[config.mk]
export PLATFORM = asap7
export DESIGN_NAME = tcm_port_arb
export DESIGN_NICKNAME = d
export VERILOG_FILES = /design/src/rtl/tcm_arb_pkg.sv /design/src/rtl/rr_arb2.sv /design/src/rtl/tcm_port_arb.sv
export SDC_FILE = /design/constraint.sdc
export NUM_CORES = 1
export LEC_CHECK = 0
export BUFFER_PORTS_ARGS = -buffer_cell BUFx4_ASAP7_75t_R
export CAP_MARGIN = 40
export CORE_MARGIN = 1.5
export CORE_UTILIZATION = 45
export CORNER = TC
export CTS_CLUSTER_SIZE = 20
export DETAILED_ROUTE_END_ITERATION = 10
export GPL_TIMING_DRIVEN = 0
export PLACE_DENSITY = 0.81
export SYNTH_ARGS = -nofsm -noshare
export SYNTH_HDL_FRONTEND = slang
export SYNTH_HIERARCHICAL = 1
export SYNTH_MINIMUM_KEEP_SIZE = 0
export SYNTH_SLANG_ARGS = --single-unit
export TNS_END_PERCENT = 50
[constraint.sdc]
# times in ps, capacitances in fF
create_clock -name clk_i -period 350 [get_ports clk_i]
set_input_delay 17.5 -clock clk_i [delete_from_list [all_inputs] [get_ports clk_i]]
set_output_delay 17.5 -clock clk_i [all_outputs]
set_load 0.5 [all_outputs]
[src/rtl/tcm_arb_pkg.sv]
// rtl/tcm_arb_pkg.sv - shared types and default window constants for the TCM port-1 arbiter
package tcm_arb_pkg;

    localparam logic [31:0] BASE_ADDR = 32'h0000_0000;
    localparam int          WIN_BITS  = 16;

    typedef enum logic {
        OWN_D = 1'b0,
        OWN_L = 1'b1
    } owner_t;

    typedef struct packed {
        logic [31:0] addr;
        logic [31:0] wdata;
        logic [3:0]  wstrb;
    } tcm_req_t;

endpackage

[src/rtl/rr_arb2.sv]
// rtl/rr_arb2.sv - two-way round-robin arbiter with loader lock and last-grant register
module rr_arb2
    import tcm_arb_pkg::*;
(
    input  logic       clk,
    input  logic       rst_n,
    input  logic       en,
    input  logic       req_d,
    input  logic       req_l,
    input  logic       lock,
    output logic [1:0] grant
);

    owner_t last_grant;

    always_comb begin
        grant = 2'b00;
        if (en) begin
            // A locked loader burst keeps the port even when D is waiting.
            if (last_grant == OWN_L && lock && req_l) begin
                grant = 2'b10;
            end else if (req_d && req_l) begin
                grant = (last_grant == OWN_D) ? 2'b10 : 2'b01;
            end else if (req_d) begin
                grant = 2'b01;
            end else if (req_l) begin
                grant = 2'b10;
            end
        end
    end

    always_ff @(posedge clk or negedge rst_n) begin
        if (!rst_n) begin
            last_grant <= OWN_L;
        end else if (|grant) begin
            last_grant <= grant[1] ? OWN_L : OWN_D;
        end
    end

endmodule

[src/rtl/tcm_port_arb.sv]
// rtl/tcm_port_arb.sv - port-1 arbiter/sequencer for the dual-port TCM (data stage vs. loader)
module tcm_port_arb
    import tcm_arb_pkg::owner_t;
    import tcm_arb_pkg::tcm_req_t;
    import tcm_arb_pkg::OWN_D;
    import tcm_arb_pkg::OWN_L;
#(
    parameter logic [31:0] BASE_ADDR = tcm_arb_pkg::BASE_ADDR,
    parameter int          WIN_BITS  = tcm_arb_pkg::WIN_BITS
) (
    input  logic                  clk_i,
    input  logic                  rst_i,
    input  logic                  d_valid_i,
    input  logic                  l_valid_i,
    output logic                  d_ready_o,
    output logic                  l_ready_o,
    input  logic [31:0]           d_addr_i,
    input  logic [31:0]           l_addr_i,
    input  logic [31:0]           d_wdata_i,
    input  logic [31:0]           l_wdata_i,
    input  logic [3:0]            d_wstrb_i,
    input  logic [3:0]            l_wstrb_i,
    input  logic                  l_lock_i,
    output logic                  d_rvalid_o,
    output logic                  l_rvalid_o,
    output logic [31:0]           d_rdata_o,
    output logic [31:0]           l_rdata_o,
    output logic                  d_err_o,
    output logic                  l_err_o,
    output logic [WIN_BITS-3:0]   ram_addr_o,
    output logic [31:0]           ram_data_o,
    output logic [3:0]            ram_wr_o,
    input  logic [31:0]           ram_data_i,
    output logic [15:0]           d_grants_o,
    output logic [15:0]           l_grants_o
);

    tcm_req_t            d_req, l_req, sel;
    logic [1:0]          grant;
    logic                accept, in_win, do_ram;
    logic [31:0]         offset;
    logic [WIN_BITS-3:0] addr_q;
    logic [31:0]         data_q;
    logic                pend_valid, pend_err;
    owner_t              pend_owner;

    assign d_req = '{addr: d_addr_i, wdata: d_wdata_i, wstrb: d_wstrb_i};
    assign l_req = '{addr: l_addr_i, wdata: l_wdata_i, wstrb: l_wstrb_i};

    // Reset gates the grant so no ready can leak out while rst_i is low.
    rr_arb2 u_arb (
        .clk   (clk_i),
        .rst_n (rst_i),
        .en    (rst_i),
        .req_d (d_valid_i),
        .req_l (l_valid_i),
        .lock  (l_lock_i),
        .grant (grant)
    );

    assign d_ready_o = grant[0];
    assign l_ready_o = grant[1];
    assign accept    = |grant;
    assign sel       = grant[1] ? l_req : d_req;

    // Unsigned wrap makes addresses below BASE_ADDR land out of window too.
    assign offset = sel.addr - BASE_ADDR;
    assign in_win = (offset >> WIN_BITS) == 32'd0;
    assign do_ram = accept && in_win;

    assign ram_addr_o = do_ram ? offset[WIN_BITS-1:2] : addr_q;
    assign ram_data_o = do_ram ? sel.wdata : data_q;
    assign ram_wr_o   = do_ram ? sel.wstrb : 4'b0000;

    always_ff @(posedge clk_i or negedge rst_i) begin
        if (!rst_i) begin
            addr_q     <= '0;
            data_q     <= '0;
            pend_valid <= 1'b0;
            pend_owner <= OWN_D;
            pend_err   <= 1'b0;
            d_grants_o <= '0;
            l_grants_o <= '0;
        end else begin
            pend_valid <= accept;
            if (accept) begin
                pend_owner <= grant[1] ? OWN_L : OWN_D;
                pend_err   <= !in_win;
            end
            if (do_ram) begin
                addr_q <= offset[WIN_BITS-1:2];
                data_q <= sel.wdata;
            end
            if (grant[0] && d_grants_o != 16'hFFFF) d_grants_o <= d_grants_o + 16'd1;
            if (grant[1] && l_grants_o != 16'hFFFF) l_grants_o <= l_grants_o + 16'd1;
        end
    end

    assign d_rvalid_o = pend_valid && pend_owner == OWN_D;
    assign l_rvalid_o = pend_valid && pend_owner == OWN_L;
    assign d_err_o    = d_rvalid_o && pend_err;
    assign l_err_o    = l_rvalid_o && pend_err;
    assign d_rdata_o  = (d_rvalid_o && !pend_err) ? ram_data_i : 32'd0;
    assign l_rdata_o  = (l_rvalid_o && !pend_err) ? ram_data_i : 32'd0;

endmodule

* After elaboration in Yosys (flattened, before gate mapping)
Cells that the tools add are included.
** Operators by class
- Shift-type cells :: 0
- Add/subtract/negate cells :: 2
- Divide/modulo/power cells :: 0
- Multipliers :: 0
- Reductions and logical operators :: 16
- Magnitude comparators :: 0
- Eq/ne operators :: 2
- Bitwise operators :: 1
- Multiplexer cells :: 13
** Operators with widths (number)
- $mux 32 :: 3
- $mux 68 :: 1
- $add 16x1->16 const B :: 2
- $logic_not 32->1 :: 1
- $ne 16x16->1 const B :: 2
- $mux 14 :: 1
- $logic_and 1x1->1 :: 12
- $mux 2 :: 6
- $mux 4 :: 1
- $logic_not 1->1 :: 2
- $reduce_or 2->1 :: 1
- $mux 1 :: 1
- $not 1->1 :: 1
** Word-level totals
- Bits in read-only memories :: 0
- Logic and storage cells :: 42
- Memory bits (writable) :: 0
- Bits in registers :: 82
- Memories :: 0
- Bits in latches :: 0
- Output and inout bits :: 152

* Depth between registers and ports, before layout
Gate-level depths: netlist (run 1).
- Depth after elaboration :: 9
- Mapped depth :: 10
- Mapped depth without buffers :: 8

* Cells and area by module
The synthesis (run 1) kept the hierarchy.
** Modules (own cells, without submodules)
- tcm_port_arb :: instances 1, sequential area each 30.705 um^2, cells an instance 520, area each 69.576 um^2
- rr_arb2 :: instances 1, sequential area each 0.379 um^2, cells an instance 12, area each 1.283 um^2

* Least setup slack after synthesis (run 1)
Ideal clock, no wire load.
- Path kind :: reg-to-output
- Start point :: reg u_arb.last_grant
- End point :: out ram_addr_o[10]
- Cell stages (with the launch flop) :: 10
- Slack :: 21.7 ps
- Required time :: 332.5 ps
- Path buffers :: 4
- Arrival time :: 310.8 ps
- Cells stage by stage :: DFFASRHQNx1 OR3x1 AND3x1 BUFx2 NOR3x1 AO33x2 BUFx3 BUFx3 BUFx3 AO21x1
** Between the ends
- Word-level cells in the longest chain between the ends :: 8
- Elaborated cells between the ends (all ways) :: 11
- Those cells by class :: 6 x mux; 5 x reduce/logical
** RTL lines
- from (decl) :: line rr_arb2.sv:14 : owner_t last_grant;
- from (signal assigned) :: line rr_arb2.sv:36 : last_grant <= grant[1] ? OWN_L : OWN_D;
- $mux 2 / $logic_and 1x1->1 (equally long branches) :: line rr_arb2.sv:23, rr_arb2.sv:20
- $mux 2 / $logic_and 1x1->1 (equally long branches) :: line rr_arb2.sv:22, rr_arb2.sv:20
- $mux 2 (*) :: line rr_arb2.sv:20 : if (last_grant == OWN_L && lock && req_l) begin
- $mux 2 (*) :: line rr_arb2.sv:18 : if (en) begin
- net l_ready_o :: line tcm_port_arb.sv:16 : output logic l_ready_o,
- $mux 68 :: line tcm_port_arb.sv:64 : assign sel = grant[1] ? l_req : d_req;
- $logic_not 32->1 :: line tcm_port_arb.sv:68 : assign in_win = (offset >> WIN_BITS) == 32'd0;
- $logic_and 1x1->1 :: line tcm_port_arb.sv:69 : assign do_ram = accept && in_win;
- $mux 14 (*)
- to (decl) :: line tcm_port_arb.sv:30 : output logic [WIN_BITS-3:0] ram_addr_o,
The timed path passes the listed nets; every way through them passes the cells marked *.

* Worst setup path after layout (run 1)
- Start point :: reg u_arb.last_grant
- End point :: out ram_addr_o[0]
** Between the ends
- Word-level cells in the longest chain between the ends :: 8
- Elaborated cells between the ends (all ways) :: 11
- Those cells by class :: 6 x mux; 5 x reduce/logical
** RTL lines (line)
- $mux 2 / $logic_and 1x1->1 (equally long branches) :: rr_arb2.sv:23, rr_arb2.sv:20
- $mux 2 / $logic_and 1x1->1 (equally long branches) :: rr_arb2.sv:22, rr_arb2.sv:20
- $mux 2 (*) :: rr_arb2.sv:20
- $mux 2 (*) :: rr_arb2.sv:18
- $mux 68 :: tcm_port_arb.sv:64
- $logic_not 32->1 :: tcm_port_arb.sv:68
- $logic_and 1x1->1 :: tcm_port_arb.sv:69
- $mux 14 (*)
Mark *: on every way between the ends. The rest lies on a longest branch, timed or not.

==> metrics.yaml, run 1 <==
status: "complete, but fails checks"
failed_checks: "setup timing"
ff2ff_setup_slack_ps: -8
arrival_ps: 400
grt_overflow: 0
required_ps: 333
yosys_warnings: 33
nNetsFinal: 1177
clock_path_buffers: 2
cp-start-kind: "flip-flop"
avgSynthCellArea_sq_um: 0.133
p_per_area_nw_per_um2: 6170
drv_slew: 0
core-area_sq_um: 156
via_count: 7156
min_from: "d_addr_i[11]"
ys_seq_elements: 82
hp-class: "input pin to flip-flop"
preCtsSetupSlack_ps: -99.7
total_power_mw: 0.728
drive_gt1_share_pct: 55.4
critPathKind: "flip-flop to primary output"
place_inst: 1024
clk_transition_reported_paths_ps: 24
final_cell_mix: "BUFx4 (316), AO21x1 (97), AND2x2 (91)"
path_max_fanout: 7
gp_congestion: 0.618
groute.usage.overall_pct: 12.2
num_antenna_cells: 0
initial_core_util_pct: 45.5
drc_errors: 0
grt_first_pass_wirelength_mm: 3.73
hold_path_end: "addr_q[9]"
layout_commonest_cell: "BUFx4"
grt_pass1_vias: 6862
die_area_sq_um: 242
r2r_cells: 11
io_pins: 325
synth_cell_types: 28
h-tree-depth: 3
rr_endpoint: "addr_q[1]"
final.min_clock_period_ps: 417
dp.final_hpwl_mm: 2.04
routed_wl_mm: 2.49
r2r-start: "u_arb/last_grant"
utilization_pct: 75.8
setup_ws_ps: -67.3
max_freq_mhz: 2400
vdd_drop_max_mv: 2.84
portBuffers: 320
grt_max_degree: 80
drt_iter0_drc: 176
area_growth_pct: 66.5
hold_ws_ps: 3.56
final-setup-viol-count: 51
worstMarginPinSlew_ps: 160
synth-seq-area-share_pct: 43.9
fill_cells: 751
leakage_nw: 128
drtPass1Iterations: 4
finClkSkew_ps: 4.39
hold_path_depth: 3
fin_crit_sh_pct: 119
stdcell_count: 1101
fp.dieH_um: 15.5
slew_headroom_pct: 49.9
clkSinkCount: 82
vias_per_cell: 6.50
routedWlPerCell_um: 2.26
numCtsBuffers: 9
syn_inst: 532
netlist_area_sq_um: 70.9
drv_cap: 0
cts_tree: "built"
die_w_um: 15.5
finalHoldViolations: 0
endpoint_kind: "primary output"
grt_setup_unrepaired: "yes"
ant_nets: 0
clk_latency_ps: 65
ctsRootBufferMaster: "BUFx4"
row_count: 46
==> sequential cells by signal, summed over array words and instances, names as in the netlist <==
| name | count |
|---|---|
| u_arb/last_grant | 1 |
| d_grants_o | 16 |
| l_grants_o | 16 |
| pend_valid | 1 |
| pend_err | 1 |
| addr_q | 14 |
| pend_owner | 1 |
| data_q | 32 |
==> power by group <==
part           internal (mW)  leakage, nW  switching [mW]
Combinational          0.156          110          0.0994
Sequential             0.273         15.8          0.0318
Clock                 0.0729         1.95          0.0948
==> metal layers <==
| metal | routed length, um | GRT usage, % | up-vias |
|---|---|---|---|
| M7 | 0 | 0 | - |
| M6 | 0 | 0 | 0 |
| M5 | 266 | 7.10 | 2 |
| M4 | 324 | 4.72 | 259 |
| M3 | 1140 | 23.9 | 684 |
| M2 | 760 | 24.4 | 3610 |
| M1 | - | - | 2601 |
==> worst max-delay path, stage by stage, from the launching register on <==
cell and delay (ps):
DFFASRHQNx1 75, OR3x1 39, AND3x4 29, BUFx6f 20, NOR3x2 11, AO33x2 53, BUFx12f 29, BUFx6f 18
NOR2x1 8, AO21x1 28, BUFx4f 21
==> through the flow <==
stage	area, sq um	TNS (ps)
after detailed placement	110	-7594
final	118	-3139
after floorplan	74.4	0
after CTS	117	-3087
after global routing	118	-3780
after global placement	110	-7952
==> layout make-up <==
cell class	instances	area (sq um)	area share (%)
Timing Repair Buffer	382	38.1	32.3
Clock inverter	4	0.306	0.260
Sequential cell	82	31.1	26.4
Tap cell	92	2.68	2.27
Buffer	35	3.50	2.97
Inverter	42	1.87	1.58
Multi-Input combinational cell	370	35.5	30.1
Tie cell	82	3.59	3.04
Clock buffer	12	1.34	1.14
==> Yosys cell counts <==
master        n  share of area [%]
OR5x1         3               0.49
OR5x2         2               0.37
AO21x1       97                 12
DFFASRHQNx1  82                 44
AND4x2        1               0.16
OR4x2         1               0.16
TIEHIx1       2               0.12
OR4x1        11                1.6
BUFx2        30                3.1
AND4x1        1               0.14
XNOR2x1       6                1.5
INVx1        42                2.6
XNOR2x2      14                3.2
BUFx3         6               0.74
NOR3x1        3               0.68
NOR2x1       56                6.9
AOI21x1       4               0.66
AO21x2        1               0.14
OR2x2         4               0.49
OA21x2        5               0.72
AND3x2        1               0.14
NAND2x1       1               0.12
AND5x1        2               0.33
AO33x2        1               0.21
OR3x1        17                2.1
AND3x1       39                4.8
AND2x2       91                 11
OAI21x1       9                1.5
==> logic make-up after synthesis <==
kind of cell	Yosys count	share of synthesized area, %
AND/OR/NAND/NOR	233	29.8
buffers and inverters	78	6.42
flip-flops	82	43.9
XOR/XNOR	20	4.65
other	2	0.123
AO/OA/AOI/OAI	117	15.2
==> worst max path at each step <==
stage	start	to	slack [ps]	depth (start not counted)
floorplan	u_arb/last_grant	ram_addr_o[10]	22	9
global placement	rst_i	ram_addr_o[11]	-103	10
detailed placement	rst_i	ram_addr_o[11]	-100	10
CTS	u_arb/last_grant	ram_addr_o[4]	-66	10
global route	u_arb/last_grant	ram_addr_o[2]	-81	10
finish	u_arb/last_grant	ram_addr_o[0]	-67	10
==> repair_timing <==
action                     in CTS  in global routing
pin swaps                       9                 17
hold endpoints to repair      109                  4
cloned                          0                  0
hold buffers                   35                  4
setup endpoints to repair      96                 53
setup buffers                  12                 11
Note: power is estimated with default switching activity, not from simulation.
==> run 2: changes to the inputs <==
SETUP_SLACK_MARGIN = 20.0   (was unset)
==> run 2 against run 1 <==
Net effect: the flow still finishes with violations (setup timing); clock-buffer cell count is the same; largest cell class unchanged; critical endpoint is now ram_addr_o[10]; clock power barely moved; critical path type unchanged; fmax is 0.89% higher; clock skew is essentially flat; hold slack improved by 0.49 ps; via count rose by 0.94%.
==> metrics.yaml, run 2 (synthesis gave the netlist of run 1 again) <==
drt_iter0_drc: 192  # +9.1%
crit_path_top_delay_cell: "DFFASRHQNx1"
numCtsBuffers: 9  # unchanged
die_w_um: 15.5  # unchanged
grt_overflow: 0  # unchanged
io_pins: 325  # unchanged
ant_nets: 0  # unchanged
worstPathCellList: "OR3x1, AND3x4, INVx2, NOR3x1, AO33x2, BUFx6f, BUFx12f, BUFx12f, AO21x1, BUFx4"
ctsRootBufferMaster: "BUFx4"
finClkSkew_ps: 4.37  # -0.0123 ps
arrival_ps: 396  # -4 ps
largest-register: "data_q"
groute.usage.overall_pct: 12.2  # about the same
critical_path.top_delay_family: "buffers and inverters"
drc_errors: 0  # unchanged
required_ps: 333  # about the same
hold_ws_ps: 4.05  # +0.488 ps
grt_setup_unrepaired: "yes"
ff2ff_setup_slack_ps: -2  # +6 ps
clock_path_buffers: 2  # unchanged
initial_core_util_pct: 45.5  # unchanged
r2r_cells: 11  # unchanged
portBuffers: 320  # unchanged
drive_gt1_share_pct: 55.6  # +0.22 points
placed_cell_area_sq_um: 110  # unchanged
clk_transition_reported_paths_ps: 24  # about the same
slew_headroom_pct: 62.3  # +12 points
reg_top3: "data_q (32), d_grants_o (16), l_grants_o (16)"
failed_checks: "setup timing"
via_count: 7223  # +0.94%
p_per_area_nw_per_um2: 6170  # about the same
grt_max_degree: 82  # +2.5%
max_freq_mhz: 2420  # +0.89%
layout_commonest_cell: "BUFx4"
fin_crit_sh_pct: 118  # -1.1 points
grt_first_pass_wirelength_mm: 3.73  # about the same
h-tree-depth: 3  # unchanged
rr_endpoint: "data_q[24]"
hp-class: "input pin to asynchronous set/reset pin"
status: "complete, but fails checks"
place_inst: 1024  # unchanged
setup_ws_ps: -63.6  # +3.69 ps
dp.final_hpwl_mm: 2.04  # unchanged
fp.dieH_um: 15.5  # unchanged
endpoint_kind: "primary output"
routedWlPerCell_um: 2.27  # +0.23%
critPathKind: "flip-flop to primary output"
core-area_sq_um: 156  # unchanged
drv_cap: 0  # unchanged
worstMarginPinSlew_ps: 121  # -39.7 ps
clk_latency_ps: 65  # about the same
final-setup-viol-count: 51  # unchanged
nNetsFinal: 1182  # +0.42%
grt_pass1_vias: 6940  # +1.1%
path_max_fanout: 10  # +3
final_cell_mix: "BUFx4 (329), AO21x1 (97), AND2x2 (91)"
cts_tree: "built"
fill_cells: 753  # +0.27%
crit_buf_inv: 5  # +1
gp_congestion: 0.618  # unchanged
utilization_pct: 75.8  # about the same
vdd_drop_max_mv: 2.84  # about the same
drtPass1Iterations: 4  # unchanged
die_area_sq_um: 242  # unchanged
area_growth_pct: 66.5  # about the same
routed_wl_mm: 2.51  # +0.68%
largest_register_ffs: 32  # unchanged
vias_per_cell: 6.53  # +0.48%
critPathMaxStageDelay_ps: 76  # about the same
r2r-start: "u_arb/last_grant"
total_power_mw: 0.729  # +0.13%
row_count: 46  # unchanged
stdcell_count: 1106  # +0.45%
cp-start-kind: "flip-flop"
final.min_clock_period_ps: 414  # -3.69 ps
finalInstanceArea_sq_um: 118  # about the same
clkSinkCount: 82  # unchanged
num_antenna_cells: 0  # unchanged
drv_slew: 0  # unchanged
finalHoldViolations: 0  # unchanged
leakage_nw: 128  # -0.37%
crit_top_cell: "BUFx12f"
run 2: where the power goes:
part           leakage (nW)  total, mW  internal [mW]  switching (mW)
sequential             15.8      0.304          0.273          0.0316
combinational           110      0.257          0.157          0.0998
clock                  1.95      0.168         0.0729          0.0948
run 2: layout make-up:
class	instances	area [sq um]	share of cell area [%]
sequential	82	31.1	26.3
buffer	36	3.81	3.22
inverter	42	1.88	1.59
clock buffer	12	1.34	1.14
tap	92	2.68	2.27
timing repair buffer	386	37.9	32.1
clock inverter	4	0.306	0.259
tie	82	3.59	3.04
multi-input combinational	370	35.4	30.0
run 2: routing by layer:
metal	global-route usage [%]	wire, um	up-vias
M7	0	0	-
M6	0	0	0
M5	6.99	261	2
M4	4.81	342	258
M3	24.2	1150	708
M2	24.1	750	3644
M1	-	-	2611
run 2: worst register-to-register path: cells and delay by family, from the launching register on:
| kind | cells | stage delay (ps) |
|---|---|---|
| buffers and inverters | 6 | 119 |
| AND/OR/NAND/NOR | 3 | 80 |
| AO/OA/AOI/OAI | 2 | 60 |
| flip-flops | 1 | 76 |
run 2: per-stage QoR:
step	setup TNS [ps]	setup WS [ps]
CTS	-2928	-61.9
global placement	-7952	-103
global route	-3549	-74.7
detailed placement	-7594	-99.7
finish	-2963	-63.6
floorplan	0	21.7
run 2: how the worst max path moves through the flow:
stage	end	start	slack, ps	depth (start not counted)
floorplan	ram_addr_o[10]	u_arb/last_grant	22	9
detailed placement	ram_addr_o[11]	rst_i	-100	10
CTS	ram_data_o[14]	u_arb/last_grant	-62	10
global route	ram_addr_o[7]	u_arb/last_grant	-75	10
global placement	ram_addr_o[11]	rst_i	-103	10
finish	ram_addr_o[10]	u_arb/last_grant	-64	10
run 2: timing repair:
item,4_1_cts,5_1_grt
endpoints found under the setup margin,104,53
endpoints found under the hold margin,118,4
pin swaps,7,4
gates cloned,3,0
hold buffers,42,4
setup buffers,5,12
==> run 3: changes to the inputs <==
CORE_UTILIZATION = 35   (was 45)
PLACE_DENSITY = 0.66   (was 0.81)
==> run 3 against run 2 <==
Net effect: sequential power barely moved; worst setup slack got worse by 0.18 ps; non-clock buffer count rose by 2; cell count rose by 1.3%; via count fell by 5.5%; clock power rose by 4%; clock skew barely moved; sequential share of layout area fell by 0.23 points; clock-buffer cell count fell by 1; the run still ends with setup timing unresolved; fmax barely moved; register-to-register slack improved by 4 ps.
==> metrics.yaml, run 3 (synthesis gave the netlist of run 1 again) <==
status: "complete, but fails checks"
failed_checks: "setup timing"
critPathKind: "flip-flop to primary output"
routedWlPerCell_um: 2.18  # -3.6%
via_count: 6827  # -5.5%
fin_crit_sh_pct: 118  # about the same
portBuffers: 320  # unchanged
grt_first_pass_wirelength_mm: 3.63  # -2.6%
crit_start: "u_arb/last_grant"
pwr-share-seq_pct: 41.5  # -0.3 points
area_growth_pct: 68.0
io_pins: 325  # unchanged
grt_pass1_vias: 6386  # -8.0%
top_layer_used: "M5"
swShare_pct: 31.5  # +0.50 points
drive_gt1_share_pct: 56.0  # +0.38 points
max_freq_mhz: 2420  # about the same
drv_cap: 0  # unchanged
finalInstanceArea_sq_um: 119  # +0.86%
vias_per_cell: 6.10  # -6.7%
grt_max_degree: 61  # -26%
slew_headroom_pct: 64.1  # +1.8 points
final_cell_mix: "BUFx4 (325), AO21x1 (97), AND2x2 (91)"
cts_tree: "built"
largest-register: "data_q"
die_area_sq_um: 297  # +23%
largest_register_ffs: 32  # unchanged
final.min_clock_period_ps: 414  # +0.181 ps
drtPass1Iterations: 4  # unchanged
num_antenna_cells: 0  # unchanged
rr_endpoint: "addr_q[10]"
routed_wl_mm: 2.45  # -2.4%
gp_congestion: 0.593  # -4.0%
wl_m2_um: 893  # +19%
reg_top3: "data_q (32), d_grants_o (16), l_grants_o (16)"
fp.dieH_um: 17.2  # +11%
fill_cells: 1156  # +54%
total_power_mw: 0.733  # +0.54%
die_w_um: 17.2  # +11%
cp-endpoint: "ram_data_o[1]"
clock_path_buffers: 2  # unchanged
r2r_cells: 11  # unchanged
m3_length_mm: 1.04  # -10%
required_ps: 333  # about the same
clk_transition_reported_paths_ps: 26  # +2 ps
initial_core_util_pct: 35.5  # -10 points
arrival_ps: 396  # about the same
p_int_mw: 0.501  # -0.19%
ff2ff_setup_slack_ps: 2  # +4 ps
power_switching_mw: 0.231  # +2.2%
worstMarginPinSlew_ps: 115  # -5.87 ps
nNetsFinal: 1184  # +0.17%
endpoint_kind: "primary output"
grt_setup_unrepaired: "yes"
path_max_fanout: 10  # unchanged
finalHoldViolations: 0  # unchanged
p_per_area_nw_per_um2: 6150  # -0.32%
vdd_drop_max_mv: 2.18  # -23%
hp-class: "input pin to flip-flop"
preCtsSetupSlack_ps: -106  # -6.38 ps
r2r-start: "u_arb/last_grant"
layout_commonest_cell: "BUFx4"
drt_iter0_drc: 111  # -42%
core-area_sq_um: 199  # +28%
clk_latency_ps: 65  # about the same
numCtsBuffers: 9  # unchanged
grt_overflow: 0  # unchanged
h-tree-depth: 3  # unchanged
groute.usage.overall_pct: 9.70  # -2.5 points
drc_errors: 0  # unchanged
ctsRootBufferMaster: "BUFx4"
cp-start-kind: "flip-flop"
placed_cell_area_sq_um: 110  # +0.32%
clockPowerShare_pct: 23.9  # +0.9 points
dp.final_hpwl_mm: 2.00  # -2.4%
setup_ws_ps: -63.8  # -0.181 ps
clkSinkCount: 82  # unchanged
p_comb_share_pct: 34.6  # -0.6 points
leakage_nw: 129  # +1.5%
row_count: 52  # +13%
dr_wl_m4_um: 221  # -35%
drv_slew: 0  # unchanged
finClkSkew_ps: 4.42  # +0.0463 ps
ant_nets: 0  # unchanged
final-setup-viol-count: 50  # -2.0%
==> run 3: changes by cell type in the layout (fill, tap and decap cells not counted), moves of 2 or more <==
cell,delta
INVx4,+2
NOR2x1,-3
BUFx2,-6
BUFx4,-4
NOR2x2,+3
BUFx4f,+3
BUFx6f,+2
BUFx3,+6
==> run 3: how the worst min path moves through the flow <==
stage / from / endpoint / slack (ps) / cells after the start
finish: d_wdata_i[26] / data_q[26] / 3 / 3
global route: d_wdata_i[26] / data_q[26] / 0.9 / 3
CTS: d_addr_i[3] / addr_q[1] / 0.7 / 3
detailed placement: l_valid_i / u_arb/last_grant / 56 / 2
global placement: l_valid_i / u_arb/last_grant / 56 / 2
floorplan: rst_i / u_arb/last_grant / -9 / 0
==> run 3: through the flow <==
stage               utilization [%]  hold slack [ps]  TNS, ps  instances
floorplan                         -            -9.17        0        612
global placement               55.2             55.6    -8484       1036
detailed placement             55.2             55.7    -8693       1036
CTS                            59.1            0.744    -2920       1107
global route                   59.7            0.852    -3633       1120
finish                         59.7             2.84    -2912       1120
==> run 3: timing repair <==
action / CTS / global route
endpoints found under the hold margin: 93 / 1
hold buffers: 38 / 1
pin swaps: 18 / 18
endpoints found under the setup margin: 106 / 63
setup buffers: 17 / 12
==> run 3: critical path, stage by stage, from the launching register on <==
cell and delay, ps:
DFFASRHQNx1 73, OR3x1 37, AND3x4 29, INVx3 11, NOR3x1 13, AO33x2 42, BUFx6f 23, BUFx12f 23
BUFx6f 22, AO21x1 26, BUFx4 27
==> run 3: metal layers <==
layer / up-vias / global-route usage, %
M1: 2614 / -
M2: 3475 / 20.7
M3: 479 / 16.9
M4: 259 / 3.87
M5: 0 / 6.81
M6: 0 / 0
M7: - / 0
==> run 3: power groups by stage <==
stage	logic, mW	clock network [mW]	registers [mW]
global route	0.267	0.188	0.306
floorplan	0.121	0	0.308
global placement	0.242	0	0.312
finish	0.253	0.175	0.304
detailed placement	0.242	0	0.313
CTS	0.256	0.178	0.304
==> run 3: area by class of cell <==
class | count | area, sq um | share of cell area [%]
Clock inverter | 5 | 0.452 | 0.380
Clock buffer | 11 | 1.27 | 1.07
Inverter | 42 | 1.90 | 1.59
Multi-Input combinational cell | 370 | 35.7 | 30.0
Timing Repair Buffer | 388 | 38.5 | 32.3
Tie cell | 82 | 3.59 | 3.01
Sequential cell | 82 | 31.1 | 26.1
Buffer | 36 | 3.53 | 2.96
Tap cell | 104 | 3.03 | 2.55
